===== src/rtl/mem_bus_arbiter.sv =====
// ---------------------------------------------------------------------------
// mem_bus_arbiter
//   Two-master / one-slave arbiter in front of the RAM controller. Each master
//   (M0 = RISC-V core, M1 = PIM engine / DMA) uses the core-style strobe/busy
//   protocol. A request is latched into a per-master pending register,
//   arbitrated round-robin, and issued to the slave one at a time. Read data
//   is returned in a per-master register that holds until the next read.
//
// Ports
//   clk, reset            rising-edge clock, synchronous active-high reset
//   mN_addr/wdata/wmask   request address, write data, byte write mask
//   mN_rstrb              read strobe (one-cycle pulse, wins over wmask)
//   mN_rdata              registered read data for master N
//   mN_rbusy / mN_wbusy   read / write outstanding for master N
//   s_addr/wdata/wmask    request to the RAM controller (zero when idle)
//   s_rstrb               read strobe to the RAM controller
//   s_rdata/rbusy/wbusy   response from the RAM controller
// ---------------------------------------------------------------------------
module mem_bus_arbiter #(
    parameter int ADDR_W    = 32,
    parameter int DATA_W    = 32,
    parameter int BUSY_WAIT = 2
) (
    input  logic                clk,
    input  logic                reset,
    input  logic [ADDR_W-1:0]   m0_addr,
    input  logic [DATA_W-1:0]   m0_wdata,
    input  logic [DATA_W/8-1:0] m0_wmask,
    input  logic                m0_rstrb,
    output logic [DATA_W-1:0]   m0_rdata,
    output logic                m0_rbusy,
    output logic                m0_wbusy,
    input  logic [ADDR_W-1:0]   m1_addr,
    input  logic [DATA_W-1:0]   m1_wdata,
    input  logic [DATA_W/8-1:0] m1_wmask,
    input  logic                m1_rstrb,
    output logic [DATA_W-1:0]   m1_rdata,
    output logic                m1_rbusy,
    output logic                m1_wbusy,
    output logic [ADDR_W-1:0]   s_addr,
    output logic [DATA_W-1:0]   s_wdata,
    output logic [DATA_W/8-1:0] s_wmask,
    output logic                s_rstrb,
    input  logic [DATA_W-1:0]   s_rdata,
    input  logic                s_rbusy,
    input  logic                s_wbusy
);

    localparam int MASK_W = DATA_W / 8;
    localparam int CNT_W  = $clog2(BUSY_WAIT + 1);
    localparam logic [CNT_W-1:0] CNT_MAX  = CNT_W'(BUSY_WAIT);
    localparam logic [CNT_W-1:0] CNT_LAST = CNT_W'(BUSY_WAIT - 1);

    typedef enum logic [1:0] {IDLE, ISSUE, WAIT} state_t;

    // Master inputs gathered into arrays so both channels share one code path
    logic [ADDR_W-1:0] in_addr  [2];
    logic [DATA_W-1:0] in_wdata [2];
    logic [MASK_W-1:0] in_wmask [2];
    logic [1:0]        in_rstrb;

    assign in_addr[0]  = m0_addr;
    assign in_addr[1]  = m1_addr;
    assign in_wdata[0] = m0_wdata;
    assign in_wdata[1] = m1_wdata;
    assign in_wmask[0] = m0_wmask;
    assign in_wmask[1] = m1_wmask;
    assign in_rstrb    = {m1_rstrb, m0_rstrb};

    state_t            state_q, state_d;
    logic              grant_q, grant_d;
    logic              last_grant_q, last_grant_d;
    logic [1:0]        pend_v_q, pend_v_d;
    logic [1:0]        pend_rd_q, pend_rd_d;
    logic [ADDR_W-1:0] pend_addr_q  [2];
    logic [ADDR_W-1:0] pend_addr_d  [2];
    logic [DATA_W-1:0] pend_wdata_q [2];
    logic [DATA_W-1:0] pend_wdata_d [2];
    logic [MASK_W-1:0] pend_wmask_q [2];
    logic [MASK_W-1:0] pend_wmask_d [2];
    logic [DATA_W-1:0] rdata_q [2];
    logic [DATA_W-1:0] rdata_d [2];
    logic [CNT_W-1:0]  wait_cnt_q, wait_cnt_d;
    logic              seen_busy_q, seen_busy_d;
    logic [ADDR_W-1:0] s_addr_q, s_addr_d;
    logic [DATA_W-1:0] s_wdata_q, s_wdata_d;
    logic [MASK_W-1:0] s_wmask_q, s_wmask_d;
    logic              s_rstrb_q, s_rstrb_d;

    logic gnt;
    logic busy_in;
    logic done;

    always_comb begin
        state_d      = state_q;
        grant_d      = grant_q;
        last_grant_d = last_grant_q;
        pend_v_d     = pend_v_q;
        pend_rd_d    = pend_rd_q;
        pend_addr_d  = pend_addr_q;
        pend_wdata_d = pend_wdata_q;
        pend_wmask_d = pend_wmask_q;
        rdata_d      = rdata_q;
        wait_cnt_d   = wait_cnt_q;
        seen_busy_d  = seen_busy_q;
        s_addr_d     = s_addr_q;
        s_wdata_d    = s_wdata_q;
        s_wmask_d    = s_wmask_q;
        s_rstrb_d    = s_rstrb_q;
        busy_in      = s_rbusy | s_wbusy;
        done         = 1'b0;

        // On a tie the master not served last wins; otherwise the sole requester
        gnt = (&pend_v_q) ? ~last_grant_q : pend_v_q[1];

        // Capture: only one outstanding request per master, later strobes ignored
        for (int unsigned n = 0; n < 2; n++) begin
            if (!pend_v_q[n] && (in_rstrb[n] || (|in_wmask[n]))) begin
                pend_v_d[n]     = 1'b1;
                pend_rd_d[n]    = in_rstrb[n];
                pend_addr_d[n]  = in_addr[n];
                pend_wdata_d[n] = in_wdata[n];
                pend_wmask_d[n] = in_wmask[n];
            end
        end

        // Slave outputs are registered, so they are loaded on entry to each state
        case (state_q)
            IDLE: begin
                if (|pend_v_q) begin
                    grant_d   = gnt;
                    s_addr_d  = pend_addr_q[gnt];
                    s_wdata_d = pend_wdata_q[gnt];
                    s_rstrb_d = pend_rd_q[gnt];
                    s_wmask_d = pend_rd_q[gnt] ? '0 : pend_wmask_q[gnt];
                    state_d   = ISSUE;
                end
            end
            ISSUE: begin
                s_rstrb_d   = 1'b0;
                s_wmask_d   = '0;
                wait_cnt_d  = '0;
                seen_busy_d = 1'b0;
                state_d     = WAIT;
            end
            WAIT: begin
                if (busy_in) begin
                    seen_busy_d = 1'b1;
                end
                if (wait_cnt_q != CNT_MAX) begin
                    wait_cnt_d = wait_cnt_q + 1'b1;
                end
                // Timeout covers addresses the slave never services (e.g. IO 0xFFC)
                done = seen_busy_q ? !busy_in
                                   : (!busy_in && (wait_cnt_q >= CNT_LAST));
                if (done) begin
                    if (pend_rd_q[grant_q]) begin
                        rdata_d[grant_q] = s_rdata;
                    end
                    pend_v_d[grant_q] = 1'b0;
                    last_grant_d      = grant_q;
                    s_addr_d          = '0;
                    s_wdata_d         = '0;
                    state_d           = IDLE;
                end
            end
            default: begin
                state_d = IDLE;
            end
        endcase
    end

    always_ff @(posedge clk) begin
        if (reset) begin
            state_q      <= IDLE;
            grant_q      <= 1'b0;
            last_grant_q <= 1'b1;
            pend_v_q     <= '0;
            pend_rd_q    <= '0;
            pend_addr_q  <= '{default: '0};
            pend_wdata_q <= '{default: '0};
            pend_wmask_q <= '{default: '0};
            rdata_q      <= '{default: '0};
            wait_cnt_q   <= '0;
            seen_busy_q  <= 1'b0;
            s_addr_q     <= '0;
            s_wdata_q    <= '0;
            s_wmask_q    <= '0;
            s_rstrb_q    <= 1'b0;
        end else begin
            state_q      <= state_d;
            grant_q      <= grant_d;
            last_grant_q <= last_grant_d;
            pend_v_q     <= pend_v_d;
            pend_rd_q    <= pend_rd_d;
            pend_addr_q  <= pend_addr_d;
            pend_wdata_q <= pend_wdata_d;
            pend_wmask_q <= pend_wmask_d;
            rdata_q      <= rdata_d;
            wait_cnt_q   <= wait_cnt_d;
            seen_busy_q  <= seen_busy_d;
            s_addr_q     <= s_addr_d;
            s_wdata_q    <= s_wdata_d;
            s_wmask_q    <= s_wmask_d;
            s_rstrb_q    <= s_rstrb_d;
        end
    end

    assign m0_rdata = rdata_q[0];
    assign m1_rdata = rdata_q[1];
    assign m0_rbusy = pend_v_q[0] &  pend_rd_q[0];
    assign m0_wbusy = pend_v_q[0] & ~pend_rd_q[0];
    assign m1_rbusy = pend_v_q[1] &  pend_rd_q[1];
    assign m1_wbusy = pend_v_q[1] & ~pend_rd_q[1];
    assign s_addr   = s_addr_q;
    assign s_wdata  = s_wdata_q;
    assign s_wmask  = s_wmask_q;
    assign s_rstrb  = s_rstrb_q;

endmodule


===== config.mk =====
export PLATFORM = asap7
export DESIGN_NAME = mem_bus_arbiter
export DESIGN_NICKNAME = d
export VERILOG_FILES = /design/src/rtl/mem_bus_arbiter.sv
export SDC_FILE = /design/constraint.sdc
export NUM_CORES = 1
export LEC_CHECK = 0
export ABC_AREA = 1
export BUFFER_PORTS_ARGS = -buffer_cell BUFx2_ASAP7_75t_R
export CAP_MARGIN = 20
export CORE_UTILIZATION = 50
export CORNER = BC
export DETAILED_ROUTE_END_ITERATION = 7
export PLACE_DENSITY = 0.79
export SETUP_SLACK_MARGIN = 30.0
export SYNTH_ARGS = -nofsm -noshare
export SYNTH_HDL_FRONTEND = slang
export SYNTH_SLANG_ARGS = --single-unit

===== constraint.sdc =====
# times in ps, capacitances in fF
create_clock -name clk -period 211 [get_ports clk]
set_input_delay 21.1 -clock clk [delete_from_list [all_inputs] [get_ports clk]]
set_output_delay 21.1 -clock clk [all_outputs]
set_load 5 [all_outputs]

Yosys cells after proc, flatten, opt, wreduce, memory -nomap -nowiden
Index checks and enable logic that the tools add are counted.
{"block": "totals", "elab_cells": 114, "input_bits": 174, "ff_bits": 280}
{"block": "classes", "magnitude_cmp": 7, "add_sub_neg": 1, "bitwise_logic": 12, "n_reduce_logical": 26, "n_eq_ne": 7, "mux": 41}
{"operator": "$mux 32", "count": 10}
{"operator": "$pmux 32 s2", "count": 2}
{"operator": "$bwmux 64", "count": 1}
{"operator": "$demux 32 s1", "count": 1}
{"operator": "$mux 4", "count": 5}
{"operator": "$reduce_and 2->1", "count": 7}
{"operator": "$mux 1", "count": 11}
{"operator": "$mux 2", "count": 5}
{"operator": "$ne 2x2->1 const B", "count": 5}
{"operator": "$pmux 4 s2", "count": 1}
{"operator": "$reduce_or 4->1", "count": 2}
{"operator": "$pmux 2 s3", "count": 1}
{"operator": "$reduce_and 3->1", "count": 2}
{"operator": "$reduce_bool 2->1", "count": 3}
{"operator": "$logic_and 1x1->1", "count": 5}
{"operator": "$and 1x1->1", "count": 4}
{"operator": "$ge 2x2->1 const B", "count": 2}
{"operator": "$lt 1x2->1 const B", "count": 2}
{"operator": "$not 1->2", "count": 2}
{"operator": "$pmux 1 s2", "count": 2}
{"operator": "$pmux 2 s2", "count": 1}
{"operator": "$logic_not 1->1", "count": 3}
{"operator": "$not 1->1", "count": 3}
{"operator": "$add 2x1->2 const B", "count": 1}
{"operator": "12 further kinds", "count": 13}

Longest topological paths before layout
Gate-level depths: netlist of the first run.
{"block": "depth", "ltp_word": 9, "depth_mapped": 10, "depth_no_buf": 7}

Worst setup path after synthesis of the first run
No wires, ideal clock.
{"block": "synth_path", "path_kind": "register to register", "from": "reg state_q[0]", "to": "reg s_addr_q[0], in the netlist s_addr[0]", "t_arrival_ps": 172.0, "setup_time_ps": 15.2, "path_slack_ps": 23.8, "required_time_ps": 195.8, "path_buffers": 2, "stages_incl_launch_ff": 8, "path_cell_list": "DFFHQNx1 > INVx2 > NOR2x1 > BUFx2 > BUFx2 > AO21x1 > OA21x2 > NOR2x2"}
{"block": "synth_between", "elab_chain_cells": 3, "word_cells_on_any_way": 7, "cone_classes": "eq/ne: 3; mux: 1; reduce/logical: 3"}
{"item": "start, declared", "line_no": "70", "rtl": "state_t state_q, state_d;"}
{"item": "start signal, assigned", "line_no": "191", "rtl": "state_q <= state_d;"}
{"item": "$eq 2x2->1 or $logic_not 2->1 (tied branches)", "line_no": "128", "rtl": "case (state_q)"}
{"item": "$ne 2x2->1 (no line) or $reduce_bool 2->1 (tied branches)"}
{"item": "$reduce_and 3->1 (no line)"}
{"item": "end signal, assigned", "line_no": "202", "rtl": "s_addr_q <= s_addr_d;"}
{"item": "end, declared", "line_no": "85", "rtl": "logic [ADDR_W-1:0] s_addr_q, s_addr_d;"}
Parallel ways exist; a longest one is shown, timed or not.
A chain may end at the register's enable or synchronous reset.

Final worst setup path of the first run
{"block": "layout_path", "from": "reg state_q[1]", "to": "reg s_wdata_q[29], in the netlist s_wdata[29]"}
{"block": "layout_between", "elab_chain_cells": 3, "word_cells_on_any_way": 7, "cone_classes": "eq/ne: 3; mux: 1; reduce/logical: 3"}
{"item": "$eq 2x2->1 or $logic_not 2->1 (tied branches)", "line_no": "128"}
{"item": "$ne 2x2->1 (no line) or $reduce_bool 2->1 (tied branches)"}
{"item": "$reduce_and 3->1 (no line)"}
{"item": "end signal, assigned", "line_no": "203", "rtl": "s_wdata_q <= s_wdata_d;"}
{"item": "end, declared", "line_no": "86", "rtl": "logic [DATA_W-1:0] s_wdata_q, s_wdata_d;"}
Parallel ways exist; a longest one is shown, timed or not.

==> impl_results.md, run 1 <==
* Synth top area share at 38.6%
* Clock-pin slew on the worst setup and hold paths at 13 ps
* Setup Crit Path Kind: reg -> reg
* Worst-Margin Slew at 158 ps
* Worst path cell trace: BUFx6f, INVx4, NAND2x2, NOR2x2, NAND2x2, NAND2x2, BUFx6f, BUFx12f, OA21x2, NOR2x2
* Fmax at 5040 MHz
* Clock Power Share at 30.0%
* Setup TNS at 0 ps
* Final Hold Slack at 3.51 ps
* Overall routing resource usage at 12.7%
* Buffers and inverters on the worst path at 4
* Worst EP required at 274 ps
* Status: complete, no violations
* WP data arrival at 261 ps
* Total Routed Length at 6270 µm
* Setup WS pre-CTS at 2.79 ps
* Final Setup Violations at 0
* Leak Pwr at 188 nW
* Later-pin clock latency in the skew report at 73 ps
* Skew final at 4.86 ps
* Crit path max-delay cell type: DFFHQNx2
* H-tree levels at 2
* Placed cell areas at 236 µm²
* DRT Pass-1 Iters at 4
* Ant diodes at 0
* Mapped Cells at 1696
* Die W at 22.6 µm
* Sequential area share after synthesis at 38.6%
* Clock Tree Root: BUFx4
* DRT iter0 DRCs at 282
* CTS tree: done
* Synth Area per Inst at 0.125 µm²
* FILL cells at 1515
* Min-Delay Path Class: in -> reg
* Rows at 75
* Count of cell types in the netlist at 25
* Final hold violation count at 0
* Via density at 6.61
* Slowest Stage Delay on Critical Path at 45 ps
* Pwr Density at 19000 mW/mm²
* Area grow syn2layout at 44.1%
* DPL Wire Length at 3290 µm
* Post-route ant nets at 0
* Unrepaired setup endpoints after global routing: yes
* Worst setup SP type: flip-flop
* Pin count of the biggest net entering global routing at 58
* Wirelength per Cell at 2.23 µm
* CP most frequent cell: NAND2x2
* Count of state elements after synthesis at 280
* Die Y at 22.6 µm
* Cell taking the most area after synthesis: DFFHQNx1
* Logic pwr share at 30.9%
* Number of global-route vias before repair at 16800
* Max clock buf depth at 3
* Floorplan Core Area at 416 µm²
* Top Family by Delay on Critical Path: buffers and inverters
* Final #Nets at 2816
* Net Sw Power at 1.80 mW
* Max-Slew Margin vs Limit at 50.5%
* Design Area, Final at 305 µm²
* Die Area at 510 µm²
* Synth warnings at 1
* VDD IR max at 9.24 mV
* PortBufs at 310
* Final period util at 94.0%
* Layout cell share with drive strength beyond 1 at 51.5%
* Placed cell count at 2105
* Commonest cells after routing, fill and taps aside: 900 x BUFx2, 408 x INVx1, 276 x DFFHQNx1
* Total CTS buffers at 35
* CP endpoint kind: flip-flop
* First-pass GRT wire length at 8410 µm
* Fin crit period at 198 ps
* Post-synthesis net count at 1870
* Max-cap check violation count at 0
* Utilization after layout at 73.4%
* Max Slew Vio Count at 0
* Sink Count at 280
* Placer Congestion at 0.568
* Sw Ratio at 31.0%
* Cell-internal power at 4.00 mW
* Via count at 18600
* Ports at 311
* Total gr overflow at 0
* Pwr Total at 5.80 mW
* Worst setup margin at 12.7 ps
* Residual DRC at 0
* CP Max Fanout at 14
* Post-Syn Area at 212 µm²
* Commonest non-fill, non-tap cell in the layout: BUFx2
* Starting Density at 50.9%
* Sequential power share at 39.1%
* Fin cells at 2813
* Ranking of synthesized cells by area: DFFHQNx1 39%, AOI21x1 11%, OAI21x1 11%
-- power by group through the flow --
stage | combinational, mW | clock, mW | sequential (mW)
floorplan | 1.14 | 0 | 2.31
global placement | 1.34 | 0 | 2.32
detailed placement | 1.36 | 0 | 2.32
CTS | 1.65 | 1.72 | 2.27
global route | 1.85 | 1.80 | 2.27
finish | 1.79 | 1.74 | 2.27
-- worst min-delay path, delay by kind of cell --
family	cells	cell delay [ps]
AND/OR/NAND/NOR	3	39
buffers and inverters	2	25
-- cells in the mapped netlist, drive strengths merged --
| cell type | number |
|---|---|
| NOR3 | 4 |
| OAI21 | 200 |
| OR2 | 1 |
| AO21 | 73 |
| OR4 | 1 |
| BUF | 126 |
| AND3 | 5 |
| NOR2 | 151 |
| NAND3 | 67 |
| AOI21 | 203 |
| INV | 413 |
| OA21 | 139 |
| AND2 | 10 |
| DFFHQN | 280 |
| NAND2 | 23 |
-- sequential cells by signal (all words and copies together), names as in the netlist, 4 cells and up --
name,count
pend_addr_q,64
pend_wdata_q,64
m0_rdata,32
m1_rdata,32
s_addr,32
s_wdata,32
pend_wmask_q,8
s_wmask,4
-- kinds of logic (layout without fill, tap and decap cells) --
family	count (synthesis)	after routing	share of synthesized area [%]
compound gates	615	615	31.9
simple gates	262	262	15.3
flops	280	280	38.6
buf+inv	539	1506	14.2
-- area by class of cell --
| class | instances | area, µm² | share of cell area (%) |
|---|---|---|---|
| Multi-Input combinational cell | 877 | 106 | 34.7 |
| Timing Repair Buffer | 1035 | 86.6 | 28.4 |
| Sequential cell | 280 | 81.7 | 26.8 |
| Inverter | 413 | 18.2 | 5.97 |
| Clock buffer | 58 | 8.44 | 2.77 |
| Tap cell | 150 | 4.37 | 1.43 |
-- final timing paths --
path / slack, ps / to / depth (start not counted) / startpoint
worst min-delay path: 4 / pend_v_q[1] / 5 / m1_rstrb
worst min register to register: 44 / m1_rdata[14] / 3 / m1_rdata[14]
worst max-delay path: 13 / s_wdata[29] / 10 / state_q[1]
worst max register to register: 13 / s_wdata[29] / 10 / state_q[1]
-- timing repair --
action / CTS / global route
cloned: 14 / 11
hold buffers: 442 / 145
setup buffers: 25 / 13
endpoints found under the setup margin: 158 / 176
pin swaps: 4 / 1
gates resized for setup: 97 / 91
endpoints found under the hold margin: 206 / 102
-- routing by layer --
layer,vias to the layer above,global-route usage [%],routed length (µm)
M5,2,3.45,274
M4,270,4.62,747
M7,-,0,0
M2,9740,26.5,1920
M1,7114,-,-
M3,1455,27.4,3330
M6,0,0,0
Power figures use the tool's default switching activity.
==> run 2: changes to the inputs <==
- CORE_ASPECT_RATIO: not set -> 1.75
==> impl_results.md, run 2 (synthesized netlist as in run 1, its figures left out) <==
* Status: complete, no violations (unchanged)
* Die Y at 29.2 µm (was 22.6 µm)
* Total Routed Length at 5660 µm (was 6270 µm)
* Hold Crit Start: m0_addr[8] (was m1_rstrb)
* Worst r2r src: state_q[0] (was state_q[1])
* Final Setup Violations at 0 (unchanged)
* Min-Delay Path Class: in -> reg (unchanged)
* Final period util at 93.3% (was 94.0%)
* Die W at 17.6 µm (was 22.6 µm)
* Sink Count at 280 (unchanged)
* DPL Wire Length at 3400 µm (was 3290 µm)
* Clock-pin slew on the worst setup and hold paths at 20 ps (was 13 ps)
* Commonest non-fill, non-tap cell in the layout: BUFx2 (unchanged)
* VDD IR max at 11.8 mV (was 9.24 mV)
* Overall routing resource usage at 12.4% (was 12.7%)
* CTS tree: done (unchanged)
* Post-route ant nets at 0 (unchanged)
* Clock Power Share at 26.6% (was 30.0%)
* Number of global-route vias before repair at 16600 (was 16800)
* Worst EP required at 264 ps (was 274 ps)
* Max-cap check violation count at 0 (unchanged)
* Largest registers: pend_addr_q (64), pend_wdata_q (64) (unchanged)
* Hold Path Stages at 6 (was 5)
* Worst-Margin Slew at 168 ps (was 158 ps)
* Later-pin clock latency in the skew report at 65 ps (was 73 ps)
* Net Sw Power at 1.70 mW (was 1.80 mW)
* Final hold violation count at 0 (unchanged)
* Max Slew Vio Count at 0 (unchanged)
* Floorplan Core Area at 418 µm² (was 416 µm²)
* Skew final at 5.88 ps (was 4.86 ps)
* Setup Crit Path Kind: reg -> reg (unchanged)
* Fmax at 5080 MHz (was 5040 MHz)
* Worst R2R Setup Slack at 14 ps (was 13 ps)
* Clock Tree Root: BUFx8 (was BUFx4)
* Total gr overflow at 0 (unchanged)
* Sw Ratio at 31.5% (was 31.0%)
* Pwr Density at 18900 mW/mm² (was 19000 mW/mm²)
* Placed cell count at 2150 (was 2105)
* R2R depth at 6 (was 10)
* H-tree levels at 1 (was 2)
* Leak Pwr at 169 nW (was 188 nW)
* Hold path endpoint: pend_addr_q[40] (was pend_v_q[1])
* DRT iter0 DRCs at 299 (was 282)
* Starting Density at 50.6% (was 50.9%)
* Max clock buf depth at 3 (unchanged)
* Setup TNS at 0 ps (unchanged)
* Area grow syn2layout at 34.7% (was 44.1%)
* Rows at 100 (was 75)
* Layout cell share with drive strength beyond 1 at 46.2% (was 51.5%)
* Cell-internal power at 3.69 mW (was 4.00 mW)
* Total CTS buffers at 15 (was 35)
* PortBufs at 310 (unchanged)
* Pin count of the biggest net entering global routing at 67 (was 58)
* Max-Slew Margin vs Limit at 47.6% (was 50.5%)
* Sequential power share at 41.9% (was 39.1%)
* R2R Path End: s_addr[20] (was s_wdata[29])
* CP Max Fanout at 48 (was 14)
* Final #Nets at 2638 (was 2816)
* First-pass GRT wire length at 8370 µm (was 8410 µm)
* Utilization after layout at 68.2% (was 73.4%)
* Unrepaired setup endpoints after global routing: yes (unchanged)
* Fin cells at 2672 (was 2813)
* WP data arrival at 250 ps (was 261 ps)
* Commonest cells after routing, fill and taps aside: 753 x BUFx2, 408 x INVx1, 276 x DFFHQNx1 (was 900 x BUFx2, 408 x INVx1, 276 x DFFHQNx1)
* Via count at 17600 (was 18600)
* Via density at 6.58 (was 6.61)
* Worst setup SP type: flip-flop (unchanged)
* CP endpoint kind: flip-flop (unchanged)
* Residual DRC at 0 (unchanged)
* Fin crit period at 197 ps (was 198 ps)
* Die Area at 513 µm² (was 510 µm²)
* Ports at 311 (unchanged)
* Ant diodes at 0 (unchanged)
* Final Hold Slack at 0.185 ps (was 3.51 ps)
* Placer Congestion at 0.575 (was 0.568)
* Logic pwr share at 31.4% (was 30.9%)
* Wirelength per Cell at 2.12 µm (was 2.23 µm)
* DRT Pass-1 Iters at 4 (unchanged)
-- run 2: changes by cell type in the layout (fill, tap and decap cells not counted), moves of 13 or more --
cell and change:
BUFx16f +13, BUFx6f -27, BUFx2 -147, NAND3x2 -39
NAND3x1 +39, BUFx8 -29
-- run 2: metrics by stage --
step / cell area [µm²] / worst slack (ps) / power (mW)
after global placement: 237 / 6.35 / 3.67
after detailed placement: 237 / 2.72 / 3.68
final: 285 / 14.1 / 5.39
after floorplan: 212 / 30.3 / 3.46
after CTS: 279 / 22.5 / 5.30
after global routing: 285 / 8.73 / 5.51
-- run 2: worst max-delay path by stage --
stage	depth (start not counted)	slack, ps	endpoint	startpoint
6_report	6	14	s_addr[20]	state_q[0]
5_1_grt	6	9	s_addr[20]	state_q[0]
4_1_cts	4	22	m0_wbusy	pend_rd_q[0]
3_5_place_dp	8	3	s_wdata[18]	state_q[1]
3_3_place_gp	8	6	s_wdata[18]	state_q[1]
2_1_floorplan	10	30	s_addr[0]	state_q[1]
-- run 2: area by class of cell --
type	count	area [µm²]
flip-flops and latches	280	81.7
fillers	1593	133
clock buffers	22	5.45
clock inverters	3	0.496
repair buffers	877	72.9
well taps	200	5.83
multi-input cells	877	101
inverters	413	18.2
-- run 2: power groups by stage --
stage | registers, mW | logic, mW | clock network, mW
after floorplan | 2.31 | 1.14 | 0
after global placement | 2.32 | 1.35 | 0
after detailed placement | 2.32 | 1.36 | 0
after CTS | 2.26 | 1.59 | 1.44
after global routing | 2.27 | 1.76 | 1.49
final | 2.26 | 1.70 | 1.44
-- run 2: worst max-delay path, cell delays in order (launching register included) --
cell      delay, ps
DFFHQNx2         52
INVx2            18
NOR2x2           15
BUFx10           23
AO21x1           27
OA21x2           20
NOR2x2            7
-- run 2: what timing repair did --
| action | CTS | global route |
|---|---|---|
| setup buffers | 14 | 18 |
| gates cloned | 6 | 14 |
| hold buffers | 438 | 7 |
| hold endpoints to repair | 204 | 7 |
| pin swaps | 2 | 8 |
| endpoints found under the setup margin | 129 | 207 |
| gates resized for setup | 58 | 55 |
-- run 2: per-layer routing --
layer / up-vias / wire length [µm] / GRT usage [%]
M1: 6780 / - / -
M2: 9384 / 1760 / 24.7
M3: 1262 / 3050 / 28.3
M4: 152 / 679 / 3.96
M5: 0 / 173 / 2.77
M6: 0 / 0 / 0
M7: - / 0 / 0
==> run 3: changes to the inputs <==
- CAP_MARGIN: 20 -> 15
- SETUP_SLACK_MARGIN: 30.0 -> 40.0
- TNS_END_PERCENT: not set -> 50
==> impl_results.md, run 3 (synthesized netlist as in run 1, its figures left out) <==
* Worst-Margin Slew at 143 ps (was 168 ps)
* Setup TNS at 0 ps (unchanged)
* Pwr Density at 18400 mW/mm² (was 18900 mW/mm²)
* Final period util at 98.1% (was 93.3%)
* Number of global-route vias before repair at 17200 (was 16600)
* Status: complete, no violations (unchanged)
* H-tree levels at 1 (unchanged)
* Later-pin clock latency in the skew report at 64 ps (was 65 ps)
* PortBufs at 310 (unchanged)
* Die Area at 513 µm² (unchanged)
* Slowest Stage Delay on Critical Path at 52 ps (about the same)
* Residual DRC at 0 (unchanged)
* Clock-pin slew on the worst setup and hold paths at 18 ps (was 20 ps)
* Min-Delay Path Class: in -> reg (unchanged)
* Starting Density at 50.6% (unchanged)
* Wirelength per Cell at 2.31 µm (was 2.12 µm)
* Pwr Total at 5.50 mW (was 5.39 mW)
* Die Y at 29.2 µm (unchanged)
* Placer Congestion at 0.594 (was 0.575)
* Max clock buf depth at 3 (unchanged)
* Total gr overflow at 0 (unchanged)
* CP endpoint kind: flip-flop (unchanged)
* Worst r2r src: state_q[0] (unchanged)
* Commonest non-fill, non-tap cell in the layout: BUFx2 (unchanged)
* First-pass GRT wire length at 8860 µm (was 8370 µm)
* Post-route ant nets at 0 (unchanged)
* Fmax at 4830 MHz (was 5080 MHz)
* Leak Pwr at 184 nW (was 169 nW)
* DPL Wire Length at 3370 µm (was 3400 µm)
* Die W at 17.6 µm (unchanged)
* Crit path max-delay cell type: DFFHQNx2 (unchanged)
* Unrepaired setup endpoints after global routing: yes (unchanged)
* Worst path cell trace: BUFx6f, INVx4, NOR2x2, BUFx6f, BUFx12f, AO21x1, OA21x2, NOR2x2 (was INVx2, NOR2x2, BUFx10, AO21x1, OA21x2, NOR2x2)
* Final hold violation count at 0 (unchanged)
* Pin count of the biggest net entering global routing at 49 (was 67)
* Layout cell share with drive strength beyond 1 at 48.6% (was 46.2%)
* DRT Pass-1 Iters at 4 (unchanged)
* WP data arrival at 263 ps (was 250 ps)
* Via count at 18300 (was 17600)
* Max-cap check violation count at 0 (unchanged)
* Max Slew Vio Count at 0 (unchanged)
* Worst R2R Setup Slack at 4 ps (was 14 ps)
* R2R Path End: s_wdata[28] (was s_addr[20])
* Final Setup Violations at 0 (unchanged)
* Floorplan Core Area at 418 µm² (unchanged)
* Ant diodes at 0 (unchanged)
* Skew final at 6.16 ps (was 5.88 ps)
* Sink Count at 280 (unchanged)
* Rows at 100 (unchanged)
* Commonest cells after routing, fill and taps aside: 746 x BUFx2, 405 x INVx1, 276 x DFFHQNx1 (was 753 x BUFx2, 408 x INVx1, 276 x DFFHQNx1)
* Overall routing resource usage at 13.3% (was 12.4%)
* Largest registers: pend_addr_q (64), pend_wdata_q (64) (unchanged)
* Worst EP required at 267 ps (was 264 ps)
* Setup Crit Path Kind: reg -> reg (unchanged)
* Worst Setup SP: state_q[0] (unchanged)
* Worst setup SP type: flip-flop (unchanged)
* Total CTS buffers at 15 (unchanged)
* Ports at 311 (unchanged)
* Max-Slew Margin vs Limit at 55.4% (was 47.6%)
* CP Max Fanout at 38 (was 48)
* Area grow syn2layout at 41.1% (was 34.7%)
* Crit path to: s_wdata[28] (was s_addr[20])
* Fin crit period at 207 ps (was 197 ps)
* Total Routed Length at 6300 µm (was 5660 µm)
* Clock Tree Root: BUFx8 (unchanged)
* Via density at 6.74 (was 6.58)
* Final #Nets at 2688 (was 2638)
* CTS tree: done (unchanged)
* VDD IR max at 13.2 mV (was 11.8 mV)
* R2R depth at 8 (was 6)
* DRT iter0 DRCs at 219 (was 299)
-- run 3: worst min path at each step --
stage | start | end | cells past startpoint
6_report | m1_wdata[13] | pend_wdata_q[13] | 6
3_5_place_dp | m1_wdata[18] | pend_wdata_q[18] | 3
4_1_cts | s_rdata[30] | m0_rdata[30] | 5
2_1_floorplan | m1_wdata[29] | pend_wdata_q[29] | 2
3_3_place_gp | m1_addr[19] | pend_addr_q[19] | 3
5_1_grt | m1_wdata[17] | pend_wdata_q[17] | 6
-- run 3: final cells by class --
type,instances,area (µm²)
clock buffers,20,4.99
clock inverters,5,0.481
fillers,1536,120
inverters,413,18.3
multi-input cells,877,104
flip-flops and latches,280,81.7
well taps,200,5.83
repair buffers,927,82.9
-- run 3: what timing repair did --
action                                  4_1_cts  5_1_grt
hold buffers                                431        6
endpoints found under the hold margin       204        6
endpoints found under the setup margin      253      257
cloned                                       33       13
resized for setup                           152      100
setup buffers                                44       25
pin swaps                                    21       40
-- run 3: critical path, delay by kind of cell, from the launching register on --
family | cells | cell delay (ps)
DFF | 1 | 52
buffers and inverters | 4 | 58
AOI/OAI and AO/OA | 2 | 49
and+or+nand+nor | 2 | 16
-- run 3: power by group --
group / leakage, nW / switching (mW) / total, mW / internal [mW]
combinational: 133 / 0.979 / 1.85 / 0.868
sequential: 45.4 / 0.0667 / 2.26 / 2.20
clock: 5.23 / 0.724 / 1.39 / 0.669
total: 184 / 1.77 / 5.50 / 3.73
-- run 3: layer usage --
| layer | track usage [%] | vias up | routed length, µm | share of wire, % |
|---|---|---|---|---|
| M3 | 30.7 | 1437 | 3430 | 55 |
| M5 | 3.31 | 6 | 253 | 4.0 |
| M7 | 0 | - | 0 | 0 |
| M1 | - | 6854 | - | - |
| M6 | 0 | 0 | 1 | 0.016 |
| M2 | 26.0 | 9811 | 1880 | 30 |
| M4 | 3.87 | 230 | 724 | 12 |
-- run 3: stage by stage --
stage,cell area (µm²),instances,worst slack (ps),hold slack (ps),util [%]
2_1_floorplan,212,1696,30.3,22.6,-
3_3_place_gp,236,2145,9.00,35.3,56.5
3_5_place_dp,236,2145,8.26,35.5,56.5
4_1_cts,288,2678,21.1,0.00327,68.8
5_1_grt,299,2722,1.12,0.208,71.4
6_report,299,2722,4.07,1.53,71.4
